$ cat src/rtl/tictactoe_pkg.sv
// Shared types and lookup tables for the tic-tac-toe game sequencer.
// Cell codes, FSM states, screen edge tables and the eight winning lines.
package tictactoe_pkg;

   typedef enum logic [1:0] {
      EMPTY  = 2'b00,
      MARK_X = 2'b01,
      MARK_O = 2'b10
   } cell_t;

   typedef enum logic [1:0] {
      PLAY,
      CHECK,
      WIN,
      DRAW
   } state_t;

   localparam logic [15:0] X_EDGE [0:3] = '{
      16'd0, 16'd213, 16'd426, 16'd640
   };

   localparam logic [9:0] Y_EDGE [0:3] = '{
      10'd0, 10'd160, 10'd320, 10'd480
   };

   localparam logic [3:0] WIN_LINES [8][3] = '{
      '{4'd0, 4'd1, 4'd2},
      '{4'd3, 4'd4, 4'd5},
      '{4'd6, 4'd7, 4'd8},
      '{4'd0, 4'd3, 4'd6},
      '{4'd1, 4'd4, 4'd7},
      '{4'd2, 4'd5, 4'd8},
      '{4'd0, 4'd4, 4'd8},
      '{4'd2, 4'd4, 4'd6}
   };

   function automatic logic [3:0] cellIdx(
      input logic [1:0] row,
      input logic [1:0] col
   );
      return ({2'b00, row} * 4'd3) + {2'b00, col};
   endfunction

endpackage

$ cat src/rtl/tictactoe_win_check.sv
// Combinational line detector: lineHit is set when any row, column or
// diagonal of board holds mark in all three cells.
module tictactoe_win_check
   import tictactoe_pkg::*;
(
   input  cell_t board [9],
   input  cell_t mark,
   output logic  lineHit
);

   always_comb begin
      lineHit = 1'b0;
      for (int i = 0; i < 8; i++) begin
         if (board[WIN_LINES[i][0]] == mark &&
             board[WIN_LINES[i][1]] == mark &&
             board[WIN_LINES[i][2]] == mark)
            lineHit = 1'b1;
      end
   end

endmodule

$ cat src/rtl/tictactoe_game_fsm.sv
// Tic-tac-toe game sequencer: board, cursor, turns, turn timer, win/draw.
// Ports: clk/rst, btn_* pulses in; pos1..pos9, sel_* rectangle, turn, winner, game_over out.
module tictactoe_game_fsm
   import tictactoe_pkg::*;
#(
   parameter logic [31:0] TURN_CYCLES = 32'd0
) (
   input  logic        clk,
   input  logic        rst,
   input  logic        btn_up,
   input  logic        btn_down,
   input  logic        btn_left,
   input  logic        btn_right,
   input  logic        btn_place,
   output logic [1:0]  pos1,
   output logic [1:0]  pos2,
   output logic [1:0]  pos3,
   output logic [1:0]  pos4,
   output logic [1:0]  pos5,
   output logic [1:0]  pos6,
   output logic [1:0]  pos7,
   output logic [1:0]  pos8,
   output logic [1:0]  pos9,
   output logic [15:0] sel_startX,
   output logic [15:0] sel_endX,
   output logic [9:0]  sel_startY,
   output logic [9:0]  sel_endY,
   output logic        turn,
   output logic [1:0]  winner,
   output logic        game_over
);

   state_t      state;
   cell_t       board [9];
   logic [1:0]  row;
   logic [1:0]  col;
   logic [31:0] timer;

   logic [1:0]  nextRow;
   logic [1:0]  nextCol;
   logic [3:0]  curIdx;
   logic [3:0]  emptyIdx;
   logic [3:0]  placeIdx;
   logic        found;
   logic        full;
   logic        autoFire;
   logic        doPlace;
   logic        lineHit;
   cell_t       mark;

   assign pos1 = board[0];
   assign pos2 = board[1];
   assign pos3 = board[2];
   assign pos4 = board[3];
   assign pos5 = board[4];
   assign pos6 = board[5];
   assign pos7 = board[6];
   assign pos8 = board[7];
   assign pos9 = board[8];

   assign mark   = turn ? MARK_O : MARK_X;
   assign curIdx = cellIdx(row, col);

   tictactoe_win_check uWinCheck (
      .board   (board),
      .mark    (mark),
      .lineHit (lineHit)
   );

   always_comb begin
      emptyIdx = 4'd0;
      found    = 1'b0;
      full     = 1'b1;
      for (int i = 0; i < 9; i++) begin
         if (board[i] == EMPTY) begin
            full = 1'b0;
            if (!found) begin
               emptyIdx = 4'(i);
               found    = 1'b1;
            end
         end
      end
   end

   // The timeout only fires when the player did not press place that cycle.
   assign autoFire = (TURN_CYCLES != 32'd0) &&
                     (timer == TURN_CYCLES - 32'd1) &&
                     !btn_place;

   assign placeIdx = btn_place ? curIdx : emptyIdx;

   assign doPlace = (state == PLAY) &&
                    ((btn_place && board[curIdx] == EMPTY) ||
                     autoFire);

   always_comb begin
      nextRow = row;
      nextCol = col;
      if (state == PLAY && !btn_place && !autoFire) begin
         if (btn_up)
            nextRow = (row == 2'd0) ? 2'd2 : row - 2'd1;
         else if (btn_down)
            nextRow = (row == 2'd2) ? 2'd0 : row + 2'd1;
         else if (btn_left)
            nextCol = (col == 2'd0) ? 2'd2 : col - 2'd1;
         else if (btn_right)
            nextCol = (col == 2'd2) ? 2'd0 : col + 2'd1;
      end
   end

   always_ff @(posedge clk) begin
      if (rst) begin
         state      <= PLAY;
         for (int i = 0; i < 9; i++)
            board[i] <= EMPTY;
         row        <= 2'd0;
         col        <= 2'd0;
         sel_startX <= X_EDGE[0];
         sel_endX   <= X_EDGE[1];
         sel_startY <= Y_EDGE[0];
         sel_endY   <= Y_EDGE[1];
         turn       <= 1'b0;
         winner     <= 2'b00;
         game_over  <= 1'b0;
         timer      <= 32'd0;
      end else begin
         unique case (state)
            PLAY: begin
               row        <= nextRow;
               col        <= nextCol;
               sel_startX <= X_EDGE[nextCol];
               sel_endX   <= X_EDGE[nextCol + 2'd1];
               sel_startY <= Y_EDGE[nextRow];
               sel_endY   <= Y_EDGE[nextRow + 2'd1];
               timer      <= timer + 32'd1;
               if (doPlace) begin
                  board[placeIdx] <= mark;
                  state           <= CHECK;
               end
            end
            CHECK: begin
               if (lineHit) begin
                  winner    <= mark;
                  game_over <= 1'b1;
                  state     <= WIN;
               end else if (full) begin
                  game_over <= 1'b1;
                  state     <= DRAW;
               end else begin
                  turn  <= ~turn;
                  timer <= 32'd0;
                  state <= PLAY;
               end
            end
            WIN, DRAW: begin
               if (btn_place) begin
                  for (int i = 0; i < 9; i++)
                     board[i] <= EMPTY;
                  row        <= 2'd0;
                  col        <= 2'd0;
                  sel_startX <= X_EDGE[0];
                  sel_endX   <= X_EDGE[1];
                  sel_startY <= Y_EDGE[0];
                  sel_endY   <= Y_EDGE[1];
                  turn       <= 1'b0;
                  winner     <= 2'b00;
                  game_over  <= 1'b0;
                  timer      <= 32'd0;
                  state      <= PLAY;
               end
            end
         endcase
      end
   end

endmodule

$ cat config.mk
export PLATFORM = asap7
export DESIGN_NAME = tictactoe_game_fsm
export DESIGN_NICKNAME = d
export VERILOG_FILES = /design/src/rtl/tictactoe_pkg.sv /design/src/rtl/tictactoe_win_check.sv /design/src/rtl/tictactoe_game_fsm.sv
export SDC_FILE = /design/constraint.sdc
export NUM_CORES = 1
export LEC_CHECK = 0
export BUFFER_PORTS_ARGS = -buffer_cell BUFx2_ASAP7_75t_R
export CORE_AREA = 1 1 11.4 11.6
export CORNER = TC
export CTS_BUF_LIST = BUFx4_ASAP7_75t_R
export CTS_CLUSTER_DIAMETER = 50
export DETAILED_ROUTE_END_ITERATION = 8
export DIE_AREA = 0 0 12.4 12.6
export GPL_TIMING_DRIVEN = 0
export HOLD_SLACK_MARGIN = 10.0
export PLACE_DENSITY = 0.64
export SKIP_CTS_REPAIR_TIMING = 1
export SYNTH_ARGS = -nofsm -noshare
export SYNTH_HDL_FRONTEND = slang
export SYNTH_HIERARCHICAL = 1
export SYNTH_MINIMUM_KEEP_SIZE = 0
export SYNTH_SLANG_ARGS = --single-unit
$ cat constraint.sdc
# times in ps, capacitances in fF
create_clock -name clk -period 810 [get_ports clk]
set_clock_uncertainty 15 [all_clocks]
set_input_delay 121.5 -clock clk [delete_from_list [all_inputs] [get_ports clk]]
set_output_delay 121.5 -clock clk [all_outputs]
set_load 5 [all_outputs]
$ cat asap7_excerpts/config.mk
# Some lines of asap7/config.mk
# A value set with ?= is a default, which the design's own settings replace.
export DONT_USE_CELLS          = *x1p*_ASAP7* *xp*_ASAP7*
export DONT_USE_CELLS          += SDF* ICG*
export IO_PLACER_H             ?= M4
export IO_PLACER_V             ?= M5
export PLACE_DENSITY ?= 0.60
export MIN_ROUTING_LAYER       ?= M2
export MIN_CLK_ROUTING_LAYER   ?= M4
export MAX_ROUTING_LAYER       ?= M7
$ cat asap7_excerpts/tech.lef
# Some lines of asap7/lef/asap7_tech_1x_201209.lef
LAYER M1
  TYPE ROUTING ;
  DIRECTION VERTICAL ;
  PITCH 0.036 ;
  WIDTH 0.018 ;
END M1
LAYER M2
  TYPE ROUTING ;
  DIRECTION HORIZONTAL ;
  WIDTH 0.018 ;
  PITCH 0.045 0.036 ;
END M2
LAYER M3
  TYPE ROUTING ;
  DIRECTION VERTICAL ;
  PITCH 0.036 ;
  WIDTH 0.018 ;
END M3
LAYER M4
  TYPE ROUTING ;
  DIRECTION HORIZONTAL ;
  PITCH 0.048 ;
  WIDTH 0.024 ;
END M4
LAYER M5
  TYPE ROUTING ;
  DIRECTION VERTICAL ;
  PITCH 0.048 ;
  WIDTH 0.024 ;
END M5
LAYER M6
  TYPE ROUTING ;
  DIRECTION HORIZONTAL ;
  PITCH 0.064 ;
  WIDTH 0.032 ;
END M6
LAYER M7
  TYPE ROUTING ;
  DIRECTION VERTICAL ;
  PITCH 0.064 ;
  WIDTH 0.032 ;
  TYPE ROUTING ;
  DIRECTION VERTICAL ;
END M7
# Some lines of asap7/lef/asap7sc7p5t_28_R_1x_220121a.lef
SITE asap7sc7p5t
  CLASS CORE ;
  SIZE 0.054 BY 0.270 ;
END asap7sc7p5t
$ cat asap7_excerpts/setRC.tcl
# Some lines of asap7/setRC.tcl
# kohm/um and fF/um, for estimates until the routed wires are extracted.
set_layer_rc -layer M2 -resistance 4.62311E-02 -capacitance 1.84542E-01
set_layer_rc -layer M3 -resistance 3.63251E-02 -capacitance 1.53955E-01
set_layer_rc -layer M4 -resistance 2.03083E-02 -capacitance 1.89434E-01
set_layer_rc -layer M5 -resistance 1.93005E-02 -capacitance 1.71593E-01
set_layer_rc -layer M6 -resistance 1.18619E-02 -capacitance 1.76146E-01
set_layer_rc -layer M7 -resistance 1.25311E-02 -capacitance 1.47030E-01
set_wire_rc -signal -resistance 3.23151E-02 -capacitance 1.73323E-01
set_wire_rc -clock -resistance 5.13971E-02 -capacitance 1.44549E-01
$ cat asap7_excerpts/cells.lib
/* An excerpt, not the whole library; the values are those that the flow read. It holds, for a
   selection of cell families, the type with the most total area after synthesis (run 1). It also
   covers part of the worst setup path after synthesis (run 1). Some of that path's arcs have their
   delay table, with only the index points near the path's slews and loads. The other tables are
   samples, cut to their first index points. Units and nominal conditions, the same in each file,
   are given once. Other cells, attributes and tables are omitted. */
/* asap7/lib/NLDM/asap7sc7p5t_INVBUF_RVT_TT_nldm_220122.lib.gz */
library (asap7sc7p5t_INVBUF_RVT_TT_nldm_211120) {
  delay_model : table_lookup;
  capacitive_load_unit (1,ff);
  leakage_power_unit : "1pW";
  time_unit : "1ps";
  voltage_unit : "1V";
  nom_temperature : 25;
  nom_voltage : 0.7;
  operating_conditions (PVT_0P7V_25C) {
    process : 1;
    temperature : 25;
    voltage : 0.7;
  }
  lu_table_template (delay_template_7x7_x1) {
    variable_1 : input_net_transition;
    variable_2 : total_output_net_capacitance;
  }
  cell (BUFx2_ASAP7_75t_R) {
    area : 0.0729;
    leakage_power () {
      value : 136.426;
    }
    pin (Y) {
      direction : output;
      function : "A";
    }
    pin (A) {
      direction : input;
      capacitance : 0.534279;
      rise_capacitance : 0.534279;
      fall_capacitance : 0.53423;
    }
  }
  cell (BUFx3_ASAP7_75t_R) {
    area : 0.08748;
    pin (Y) {
      direction : output;
      function : "A";
      timing () {
        related_pin : "A";
        timing_sense : positive_unate;
        timing_type : combinational;
        cell_fall (delay_template_7x7_x1) {
          index_1 ("20, 40");
          index_2 ("5.76, 11.52");
          values ( \
            "27.9728, 34.4761", \
            "34.4179, 41.1153" \
          );
        }
      }
    }
    pin (A) {
      direction : input;
      capacitance : 0.62959;
      rise_capacitance : 0.62959;
      fall_capacitance : 0.629566;
    }
  }
  cell (INVx1_ASAP7_75t_R) {
    area : 0.04374;
    pin (Y) {
      direction : output;
      function : "!A";
      timing () {
        related_pin : "A";
        timing_sense : negative_unate;
        timing_type : combinational;
        cell_rise (delay_template_7x7_x1) {
          index_1 ("10, 20, 40");
          index_2 ("2.88, 5.76, 11.52");
          values ( \
            "17.3129, 28.738, 51.4415", \
            "21.1646, 32.4575, 55.0418", \
            "28.2361, 39.9619, 62.513" \
          );
        }
      }
    }
    pin (A) {
      direction : input;
      capacitance : 0.619928;
      rise_capacitance : 0.619928;
      fall_capacitance : 0.619647;
    }
  }
}
/* asap7/lib/NLDM/asap7sc7p5t_OA_RVT_TT_nldm_211120.lib.gz */
library (asap7sc7p5t_OA_RVT_TT_nldm_211120) {
  lu_table_template (delay_template_7x7_x1) {
    variable_1 : input_net_transition;
    variable_2 : total_output_net_capacitance;
  }
  cell (OA31x2_ASAP7_75t_R) {
    area : 0.2187;
    pin (Y) {
      direction : output;
      function : "(A1 * B1) + (A2 * B1) + (A3 * B1)";
      timing () {
        related_pin : "A1";
        timing_sense : positive_unate;
        timing_type : combinational;
        cell_fall (delay_template_7x7_x1) {
          index_1 ("10, 20, 40");
          index_2 ("1.44, 2.88, 5.76");
          values ( \
            "25.5428, 29.086, 34.9003", \
            "27.5738, 31.1064, 36.925", \
            "31.0092, 34.6143, 40.5033" \
          );
        }
      }
    }
    pin (A1) {
      direction : input;
      capacitance : 0.881756;
      rise_capacitance : 0.865563;
      fall_capacitance : 0.881756;
    }
    pin (A2) {
      direction : input;
      capacitance : 0.886317;
      rise_capacitance : 0.871746;
      fall_capacitance : 0.886317;
    }
    pin (A3) {
      direction : input;
      capacitance : 1.06364;
      rise_capacitance : 1.06364;
      fall_capacitance : 1.06217;
    }
    pin (B1) {
      direction : input;
      capacitance : 0.5018;
      rise_capacitance : 0.5018;
      fall_capacitance : 0.494049;
    }
  }
}
/* asap7/lib/NLDM/asap7sc7p5t_SEQ_RVT_TT_nldm_220123.lib */
library (asap7sc7p5t_SEQ_RVT_TT_nldm_220123) {
  power_lut_template (passive_power_template_7x1) {
    variable_1 : input_transition_time;
  }
  cell (DFFHQNx1_ASAP7_75t_R) {
    area : 0.2916;
    leakage_power () {
      value : 229.737;
    }
    pin (QN) {
      direction : output;
      function : "IQN";
    }
    pin (CLK) {
      direction : input;
      capacitance : 0.474736;
      rise_capacitance : 0.474467;
      fall_capacitance : 0.474736;
      internal_power () {
        when : "(!D * !QN)";
        fall_power (passive_power_template_7x1) {
          index_1 ("5, 10, 20");
          values ( \
            "0.573837, 0.570405, 0.564506" \
          );
        }
      }
    }
    pin (D) {
      direction : input;
      capacitance : 0.558822;
      rise_capacitance : 0.558822;
      fall_capacitance : 0.555706;
    }
    ff (IQN,IQNN) {
      clocked_on : "CLK";
      next_state : "!D";
    }
  }
}
/* asap7/lib/NLDM/asap7sc7p5t_SIMPLE_RVT_TT_nldm_211120.lib.gz */
library (asap7sc7p5t_SIMPLE_RVT_TT_nldm_211120) {
  lu_table_template (delay_template_7x7_x1) {
    variable_1 : input_net_transition;
    variable_2 : total_output_net_capacitance;
  }
  cell (AND4x1_ASAP7_75t_R) {
    area : 0.10206;
    pin (Y) {
      direction : output;
      function : "(A * B * C * D)";
      timing () {
        related_pin : "B";
        timing_sense : positive_unate;
        timing_type : combinational;
        cell_rise (delay_template_7x7_x1) {
          index_1 ("5, 10, 20, 40");
          index_2 ("0.72, 1.44");
          values ( \
            "27.9987, 32.177", \
            "29.0644, 33.2194", \
            "31.2459, 35.3909", \
            "35.6354, 39.8292" \
          );
        }
      }
    }
    pin (A) {
      direction : input;
      capacitance : 0.59462;
      rise_capacitance : 0.593463;
      fall_capacitance : 0.59462;
    }
    pin (B) {
      direction : input;
      capacitance : 0.552521;
      rise_capacitance : 0.552521;
      fall_capacitance : 0.541169;
    }
    pin (C) {
      direction : input;
      capacitance : 0.549304;
      rise_capacitance : 0.549304;
      fall_capacitance : 0.53609;
    }
    pin (D) {
      direction : input;
      capacitance : 0.567779;
      rise_capacitance : 0.567779;
      fall_capacitance : 0.554802;
    }
  }
  cell (NAND2x1_ASAP7_75t_R) {
    area : 0.08748;
    pin (Y) {
      direction : output;
      function : "(!A) + (!B)";
      timing () {
        related_pin : "B";
        timing_sense : negative_unate;
        timing_type : combinational;
        cell_fall (delay_template_7x7_x1) {
          index_1 ("20, 40");
          index_2 ("0.72, 1.44");
          values ( \
            "10.2158, 13.1088", \
            "12.9037, 16.8992" \
          );
        }
      }
    }
    pin (A) {
      direction : input;
      capacitance : 0.990183;
      rise_capacitance : 0.990183;
      fall_capacitance : 0.953971;
    }
    pin (B) {
      direction : input;
      capacitance : 0.990331;
      rise_capacitance : 0.988843;
      fall_capacitance : 0.990331;
    }
  }
  cell (NAND3x1_ASAP7_75t_R) {
    area : 0.16038;
    leakage_power () {
      value : 116.986;
    }
    pin (Y) {
      direction : output;
      function : "(!A) + (!B) + (!C)";
    }
    pin (A) {
      direction : input;
      capacitance : 1.29358;
      rise_capacitance : 1.29249;
      fall_capacitance : 1.29358;
    }
    pin (B) {
      direction : input;
      capacitance : 1.26033;
      rise_capacitance : 1.26033;
      fall_capacitance : 1.20717;
    }
    pin (C) {
      direction : input;
      capacitance : 1.208;
      rise_capacitance : 1.208;
      fall_capacitance : 1.14982;
    }
  }
  cell (NOR2x1_ASAP7_75t_R) {
    area : 0.08748;
    leakage_power () {
      value : 82.0628;
    }
    pin (Y) {
      direction : output;
      function : "(!A * !B)";
    }
    pin (A) {
      direction : input;
      capacitance : 1.00136;
      rise_capacitance : 0.963743;
      fall_capacitance : 1.00136;
    }
    pin (B) {
      direction : input;
      capacitance : 1.01718;
      rise_capacitance : 1.01718;
      fall_capacitance : 1.01471;
    }
  }
  cell (OR3x1_ASAP7_75t_R) {
    area : 0.08748;
    pin (Y) {
      direction : output;
      function : "(A) + (B) + (C)";
      timing () {
        related_pin : "C";
        timing_sense : positive_unate;
        timing_type : combinational;
        cell_fall (delay_template_7x7_x1) {
          index_1 ("20, 40, 80");
          index_2 ("2.88, 5.76, 11.52");
          values ( \
            "40.6799, 50.9759, 70.111", \
            "44.4442, 54.7112, 73.8859", \
            "50.0861, 60.5315, 79.814" \
          );
        }
      }
    }
    pin (A) {
      direction : input;
      capacitance : 0.591509;
      rise_capacitance : 0.591509;
      fall_capacitance : 0.589412;
    }
    pin (B) {
      direction : input;
      capacitance : 0.553062;
      rise_capacitance : 0.541743;
      fall_capacitance : 0.553062;
    }
    pin (C) {
      direction : input;
      capacitance : 0.553348;
      rise_capacitance : 0.540973;
      fall_capacitance : 0.553348;
    }
  }
}
* Word level (Yosys, flattened, before mapping)
Index checks and enable logic that the tools add are counted.
Storage, ports and cells: bits of input ports 7, flip-flop bits (word level) 80, output and inout port bits 74
Operators by class: muxes and demuxes 100, bitwise operators 7, $lt $le $gt $ge 7, multipliers 1, add/subtract/negate cells 7, equality and inequality tests 20, reductions and logical operators 43
Operator list (count):
- $mux 16 | 6
- $bmux 16 s2 | 2
- $pmux 16 s2 | 2
- $mux 10 | 6
- $mux 4 | 15
- $mux 2 | 21
- $bmux 10 s2 | 2
- $pmux 10 s2 | 2
- $mux 18 | 2
- $pmux 18 s2 | 1
- $mux 1 | 32
- $logic_not 2->1 | 13
- $logic_and 1x1->1 | 20
- $bwmux 18 | 1
- $eq 2x2->1 | 9
- $ge 3x3->1 const B | 4
- $not 2->3 | 4
- $pmux 2 s2 | 3
- $ge 5x5->1 const B | 2
- $ne 2x2->1 const B | 5
- $not 4->5 | 2
- $reduce_and 3->1 | 3
- $add 2x1->2 const B | 4
- $bmux 2 s4 | 1
- 16 further kinds | 23

* Longest topological paths before layout
Gate-level depths: netlist (run 1).
word-level depth 27, gate-level depth with buffers 12, mapped depth without buffers 10

* Modules after synthesis
The synthesis (run 1) kept the hierarchy.
By module, submodules not included:
- tictactoe_game_fsm | instances 1, cells each 353, area each 39.133 um2
- tictactoe_win_check | instances 1, cells each 65, area each 8.136 um2

* Least setup slack after synthesis (run 1)
No wires, ideal clock.
kind register -> register, from register row[0], to register board, in the netlist pos5[0], arrival time 450.1 ps, data required time 774.7 ps, buffers on the path 2, period minus slack after synthesis 485.3 ps, cell stages (with the launch flop) 12, slack 324.7 ps, cells stage by stage DFFHQNx1 BUFx3 INVx1 FAx1 OR3x1 AOI21x1 NAND2x1 OA31x2 AOI21x1 BUFx6f AND4x1 AO221x2
On the way: longest elaborated chain between the ends 11
Ends and longest elaborated chain:
- start: declaration | line tictactoe_game_fsm.sv:35 | logic [1:0] row;
- start signal: assignment | line tictactoe_game_fsm.sv:129 | row <= nextRow;
- $mul 2x2->4 * | line tictactoe_pkg.sv:41 | return ({2'b00, row} * 4'd3) + {2'b00, col};
- $add 4x2->4 * | line tictactoe_pkg.sv:41
- $mux 4 / $not 4->5 (equally long branches) | line tictactoe_game_fsm.sv:90, tictactoe_game_fsm.sv:93
- $not 4->5 (implied by the code) / $bmux 2 s4 (equally long branches) | line tictactoe_game_fsm.sv:137, tictactoe_game_fsm.sv:93
- $ge 5x5->1 (implied by the code), or another cell as far along | line tictactoe_game_fsm.sv:137 | board[placeIdx] <= mark;
- $logic_and 1x1->1 (implied by the code) / $mux 2 (equally long branches) | line tictactoe_game_fsm.sv:137, tictactoe_game_fsm.sv:93
- $mux 2 (implied by the code) / $logic_not 2->1 (equally long branches) | line tictactoe_game_fsm.sv:137, tictactoe_game_fsm.sv:93
- $demux 2 s4 / $logic_and 1x1->1 (equally long branches) | line tictactoe_game_fsm.sv:137, tictactoe_game_fsm.sv:93
- $bwmux 18 / $logic_and 1x1->1 (equally long branches) | line tictactoe_game_fsm.sv:137, tictactoe_game_fsm.sv:92
- $mux 18 / $ne 2x2->1 (equally long branches)
- $pmux 18 s2 / $reduce_and 3->1 (equally long branches)
- end signal: indexed assignment | line tictactoe_game_fsm.sv:137
- end: declaration | line tictactoe_game_fsm.sv:34 | cell_t board [9];
Mark *: on every way between the ends. The rest lies on a longest branch, timed or not. The select of a mux whose other input is x is not followed. A chain may end at the register's enable or synchronous reset.

* Worst setup path after layout (run 1)
from register row[0], to register board, in the netlist pos3[1]
Same word-level chain as after synthesis.

* The excerpt's cells in the synthesized netlist (run 1)
Instances and area:
- DFFHQNx1 | count 36, total area 10.498 um2
- BUFx2 | count 59, total area 4.301 um2
- NAND3x1 | count 17, total area 2.726 um2
- NAND2x1 | count 28, total area 2.449 um2
- NOR2x1 | count 25, total area 2.187 um2
- INVx1 | count 46, total area 2.012 um2
- OR3x1 | count 22, total area 1.925 um2
- AND4x1 | count 12, total area 1.225 um2
- OA31x2 | count 1, total area 0.219 um2
- BUFx3 | count 2, total area 0.175 um2
- other types (29) | count 170, total area 19.552 um2
- all cells | count 418, total area 47.268 um2

* Slew, load and delay along the worst setup path after synthesis (run 1)
No wires, ideal clock.
Launch: kind register -> register, launch clock arrival 0.0 ps
Arc by arc:
- DFFHQNx1 | pins CLK to QN, edge in and out rise to fall, input transition 0.0 ps, fanout 2, output load 1.47 fF, cell delay 49.0 ps
- BUFx3 | pins A to Y, edge in and out fall to fall, input transition 25.1 ps, fanout 10, output load 6.78 fF, cell delay 30.8 ps
- INVx1 | pins A to Y, edge in and out fall to rise, input transition 19.9 ps, fanout 8, output load 10.21 fF, cell delay 49.9 ps
- FAx1 | pins A to SN, edge in and out rise to fall, input transition 91.2 ps, fanout 4, output load 2.65 fF, cell delay 96.2 ps
- OR3x1 | pins C to Y, edge in and out fall to fall, input transition 69.3 ps, fanout 6, output load 4.12 fF, cell delay 53.1 ps
- AOI21x1 | pins A1 to Y, edge in and out fall to rise, input transition 35.0 ps, fanout 3, output load 2.30 fF, cell delay 23.2 ps
- NAND2x1 | pins B to Y, edge in and out rise to fall, input transition 33.6 ps, fanout 1, output load 0.88 fF, cell delay 12.9 ps
- OA31x2 | pins A1 to Y, edge in and out fall to fall, input transition 14.8 ps, fanout 4, output load 2.96 fF, cell delay 30.2 ps
- AOI21x1 | pins A2 to Y, edge in and out fall to rise, input transition 18.6 ps, fanout 5, output load 3.34 fF, cell delay 24.2 ps
- BUFx6f | pins A to Y, edge in and out rise to rise, input transition 36.2 ps, fanout 10, output load 10.24 fF, cell delay 29.6 ps
- AND4x1 | pins B to Y, edge in and out rise to rise, input transition 19.9 ps, fanout 1, output load 0.47 fF, cell delay 29.8 ps
- AO221x2 | pins C to Y, edge in and out rise to rise, input transition 12.8 ps, fanout 1, output load 0.56 fF, cell delay 21.3 ps
End of the path: arrival time 450.1 ps, data required time 774.7 ps, slack 324.7 ps

==> results of run 1 <==
[critical path: cells and delay by family, from the launching register on]
kind / cells / cell delay [ps]
fa+ha+maj: 1 / 101
flops: 1 / 57
buf+inv: 2 / 68
simple gates: 4 / 153
compound gates: 3 / 97
[how the worst max path moves through the flow]
stage / from / to / cells after the start
floorplan: row[0] / pos5[0] / 11
global placement: row[0] / pos3[1] / 10
detailed placement: row[0] / pos3[1] / 10
CTS: row[0] / pos3[1] / 10
global route: row[0] / pos3[1] / 10
finish: row[0] / pos3[1] / 10
[registers in the layout, indices dropped and copies added (netlist names)]
register and count:
game_over 1, pos1 2, pos8 2, pos3 2, pos9 2, sel_endX 4, state 2, sel_startX 2
sel_startY 1, pos6 2, turn 1, sel_endY 2, pos4 2, row 1, winner 2, col 2
pos5 2, pos2 2, pos7 2
[cell type report]
class / instances / share of cell area (%)
plain buffers: 68 / 10.3
clock buffers: 5 / 0.925
clock inverters: 3 / 0.397
inverters: 47 / 3.75
multi-input cells: 266 / 52.5
flip-flops and latches: 36 / 19.0
well taps: 76 / 4.02
tie cells: 24 / 1.90
repair buffers: 54 / 7.14
[placed cells by master (no fill, tap or decap), types with 4 or more instances in the layout]
cell type	netlist	final
NOR2x1	25	25
NAND3x1	17	17
TIELOx1	1	24
AO22x1	5	5
OAI21x1	7	7
AOI21x1	9	9
NAND2x1	28	28
XNOR2x2	4	4
AO221x1	6	6
DFFHQNx1	36	36
AO32x1	13	13
OA21x2	7	7
BUFx4	0	5
INVx1	46	46
AOI22x1	9	9
OA211x2	11	11
AND3x1	23	23
AND2x2	21	21
BUFx2	59	113
AND4x1	12	12
XNOR2x1	4	4
AO21x1	22	22
OR3x1	22	22
OAI22x1	6	6
BUFx6f	4	4
[power by group through the flow]
| stage | clock network, mW | registers [mW] | logic (mW) |
|---|---|---|---|
| 6_report | 0.0321 | 0.0801 | 0.247 |
| 4_1_cts | 0.0323 | 0.0803 | 0.247 |
| 3_5_place_dp | 0 | 0.0828 | 0.246 |
| 5_1_grt | 0.0337 | 0.0811 | 0.257 |
| 3_3_place_gp | 0 | 0.0828 | 0.245 |
| 2_1_floorplan | 0 | 0.0817 | 0.210 |
[through the flow]
stage	utilization (%)	area [sq um]	power (mW)	setup WS [ps]	instances
2_1_floorplan	-	48.3	0.292	325	441
3_3_place_gp	51.2	54.4	0.327	313	571
3_5_place_dp	51.2	54.4	0.329	307	571
4_1_cts	51.9	55.2	0.359	310	579
5_1_grt	51.9	55.2	0.372	290	579
6_report	51.9	55.2	0.359	305	579
[layer usage]
metal	wire length, um	vias up
M1	-	1554
M2	425	2043
M3	517	234
M4	112	51
M5	31	0
M6	0	0
M7	0	-
[kinds of logic after synthesis]
group | synth area share (%)
other | 0.0925
XOR/XNOR | 3.18
AO/OA/AOI/OAI | 26.0
AND/OR/NAND/NOR | 31.6
buffers and inverters | 16.4
flip-flops | 22.2
adder cells (fa/ha/maj) | 0.432
==> reports/results.ini, run 1 <==
[outcome]
status = finished, final reports clean

[detailed_routing]
postRouteAntennaNets = 0
drtPass1Iterations = 3
drt_iter0_drc = 86
wl_mm = 1.09
routed-via-count = 3882
drc = 0
wl_per_cell_um = 1.88
via_per_inst = 6.70

[synth]
synth_cell_types = 39
yosys-top-cells-count = BUFx2, INVx1, DFFHQNx1
ys.flop_type = DFFHQNx1
yosys_warnings = 33
synth_top_cell_area_share_pct = 22.2
netlist_area_sq_um = 47.3
syn_inst = 418
synth_top_area_cell = DFFHQNx1
seq_area_frac_synth_pct = 22.2
synthArstFlopShare_pct = 0
yosysMostFrequentCell = BUFx2
avgSynthCellArea_sq_um = 0.113
yosys-top-cells-area = DFFHQNx1, BUFx2, NAND3x1, NAND2x1, NOR2x1
synth_seq_cells = 36

[grt]
grt_pass1_vias = 3553
grt_use_total_pct = 8.31
use_m2_pct = 19.7
top_usage_layer = M2
grt_max_degree = 13
grt_overflow_total = 0
use_m4_pct = 2.54
grt_pass1_wl_mm = 1.72
grt.m3_usage_pct = 16.5

[worst_hold_path]
hold_start = sel_startX[9]
hold_end = sel_startX[9]
hold_depth = 1
hp-class = flip-flop to flip-flop

[clock_network]
cts.sinks = 36
clkSlewWorstSetupHoldPaths_ps = 25
clk_path_buf_depth = 2
clkLatencyLatePin_ps = 57
h-tree-depth = 2
root_buffer = BUFx4
numCtsBuffers = 5
tritoncts = built

[power_and_ir_drop]
powerDensity_nw_per_um2 = 6510
seqPwrFrac_pct = 22.3
swShare_pct = 48.5
power.share.combinational_pct = 68.8
p_sw_mw = 0.174
clkPwrFrac_pct = 8.9
p_int_mw = 0.185
ir_worst_vdd_v = 0.00233
power_leakage_nw = 53.0

[floorplanning]
core_sq_um = 106
fp-row-count = 38
dieHeight_um = 12.6
die_area_sq_um = 156
start_util_pct = 44.4
chipWidth_um = 12.4
io_pins = 81

[timing]
hold_violations = 0
holdWs_ps = 37.5
fin_crit_ps = 505
rsz0062_at_grt = no
fmax_mhz = 1980
setup_tns_ps = 0
slew_headroom_pct = 67.6
drv_slew = 0
worst_pin_slew_ps = 104
finalSetupViolCount = 0
fin_crit_sh_pct = 62.4

[layout]
multiInputGateArea_sq_um = 29.0
area_growth_pct = 16.7
final-seq-area_sq_um = 10.5
fin_nets = 510
layout-drive-gt1-share_pct = 36.4
diodes = 0
fill_cells = 634

[critical_path]
startpoint_type = flip-flop
crit_top_cell = NAND2x1
endpoint_kind = flip-flop
r2r_cells = 10
reg2reg_from = row[0]
cp_cell_sequence = BUFx3 -> INVx1 -> FAx1 -> OR3x1 -> AOI21x1 -> NAND2x1 -> OA31x2 -> NAND2x1 -> AND4x1 -> AO32x1
cp_max_fo = 10
required_ps = 841
r2r_setup_slack_ps = 305
timing.rr.end = pos3[1]
worst_path_largest_cell_delay_ps = 101
cp_slowest_cell = FAx1
crit_type = flip-flop to flip-flop
cp.arrival_ps = 537

[placed_design]
place_congestion = 0.566
hpwl_um = 885
io_buffers = 54

[run]
cap_violations = 0

(Power assumes the default switching activity.)
==> inputs of run 2 (changes only) <==
Settings changed: PLACE_DENSITY 0.64 to 0.67.
Clock period 810 ps to 420 ps, I/O delays scaled along.
==> reports/results.ini, run 2 (synthesis gave the netlist of run 1 again) <==
[clock_network]
clkLatencyLatePin_ps = 57
numCtsBuffers = 5
h-tree-depth = 2
tritoncts = built
clkSlewWorstSetupHoldPaths_ps = 24
clk_path_buf_depth = 2
cts.sinks = 36
root_buffer = BUFx4

[run]
cap_violations = 0

[critical_path]
startpoint_type = flip-flop
reg2reg_from = row[0]
cp_max_fo = 6
cp_slowest_cell = FAx1
crit_type = flip-flop to flip-flop
required_ps = 450
cp_cell_sequence = BUFx6f -> INVx6 -> FAx1 -> BUFx3 -> OR3x2 -> AOI21x1 -> NAND2x1 -> OA31x2 -> AOI21x1 -> BUFx3 -> AND4x1 -> AO221x1
crit_start = row[0]
endpoint_kind = flip-flop
worst_path_largest_cell_delay_ps = 68
cp.arrival_ps = 469

[layout]
area_growth_pct = 20.1
final_core_util_pct = 53.4
diodes = 0
final_common_cell = BUFx2
fill_cells = 601
layout_common_cells = BUFx2, INVx1, DFFHQNx1
fin_nets = 523
multiInputGateArea_sq_um = 29.3
layout-drive-gt1-share_pct = 39.9
final-seq-area_sq_um = 10.5
largest_register_ffs = 4
regMostFlops = sel_endX

[grt]
grt_pass1_vias = 3522
grt.m3_usage_pct = 15.7
grt_use_total_pct = 8.13
grt_max_degree = 13
grt_overflow_total = 0
top_usage_layer = M2
grt_pass1_wl_mm = 1.68
use_m2_pct = 19.5
use_m4_pct = 2.56

[power_and_ir_drop]
p_total_mw = 0.726
power_leakage_nw = 56.0
ir_worst_vdd_v = 0.00539
powerDensity_nw_per_um2 = 12800

[detailed_routing]
wl_mm = 1.09
wl_per_cell_um = 1.85
drc = 0
via_per_inst = 6.83
postRouteAntennaNets = 0
drtPass1Iterations = 6
routed-via-count = 4045
drt_iter0_drc = 60

[outcome]
violations = setup timing
status = finished, violations left

[floorplanning]
dieHeight_um = 12.6
start_util_pct = 44.4
fp-row-count = 38
chipWidth_um = 12.4
io_pins = 81
core_sq_um = 106
die_area_sq_um = 156

[timing]
hold_violations = 0
setup_tns_ps = -199
fin_crit_ps = 439
slew_headroom_pct = 71.2
holdWs_ps = 37.8
worst_pin_slew_ps = 92.2
drv_slew = 0
worst_slack_ps = -19.1
rsz0062_at_grt = yes
fmax_mhz = 2280
finalSetupViolCount = 18
fin_crit_sh_pct = 105

[placed_design]
place_congestion = 0.567
hpwl_um = 866
dp_slack_ps = -47.2
io_buffers = 54

[worst_hold_path]
hp-class = primary input to flip-flop
hold_start = rst

[run 2: cell count changes in the layout (fill, tap and decap cells not counted), sizes merged]
| cell | previous run | this run |
|---|---|---|
| AND4 | 12 | 13 |
| BUF | 127 | 139 |
[run 2: final timing paths]
| path | cells past startpoint | slack (ps) | endpoint |
|---|---|---|---|
| hold reg to reg | 1 | 38 | sel_startX[9] |
| hold / removal | 3 | 38 | pos5[1] |
| setup reg to reg | 12 | -19 | pos3[0] |
| setup / recovery | 12 | -19 | pos3[0] |
[run 2: metal layers]
metal | wire (um) | up-vias
M2 | 407 | 2126
M5 | 34 | 0
M7 | 0 | -
M3 | 516 | 282
M1 | - | 1583
M4 | 134 | 54
M6 | 0 | 0
[run 2: layout make-up]
| class | count | share of cell area, % |
|---|---|---|
| tap | 76 | 3.90 |
| clock inverter | 3 | 0.385 |
| timing repair buffer | 66 | 8.79 |
| multi-input combinational | 267 | 51.6 |
| buffer | 68 | 10.2 |
| clock buffer | 5 | 0.899 |
| inverter | 47 | 3.88 |
| tie | 24 | 1.85 |
| sequential | 36 | 18.5 |
[run 2: critical path, delay by kind of cell, from the launching register on]
family,cells,cell delay [ps]
compound gates,4,103
fa+ha+maj,1,68
buf+inv,4,87
flops,1,60
simple gates,3,91
[run 2: report_power, final]
group          leakage [nW]  switching, mW  internal (mW)  total (mW)
clock network         0.827         0.0382         0.0243      0.0625
registers              7.99         0.0168          0.138       0.155
logic                  47.1          0.292          0.216       0.508
total                  56.0          0.347          0.379       0.726
[run 2: per-stage QoR]
stage                     instances  area [sq um]
after global routing            592          56.8
after CTS                       579          55.5
after global placement          571          54.7
after floorplan                 441          48.6
final                           592          56.8
after detailed placement        571          54.7
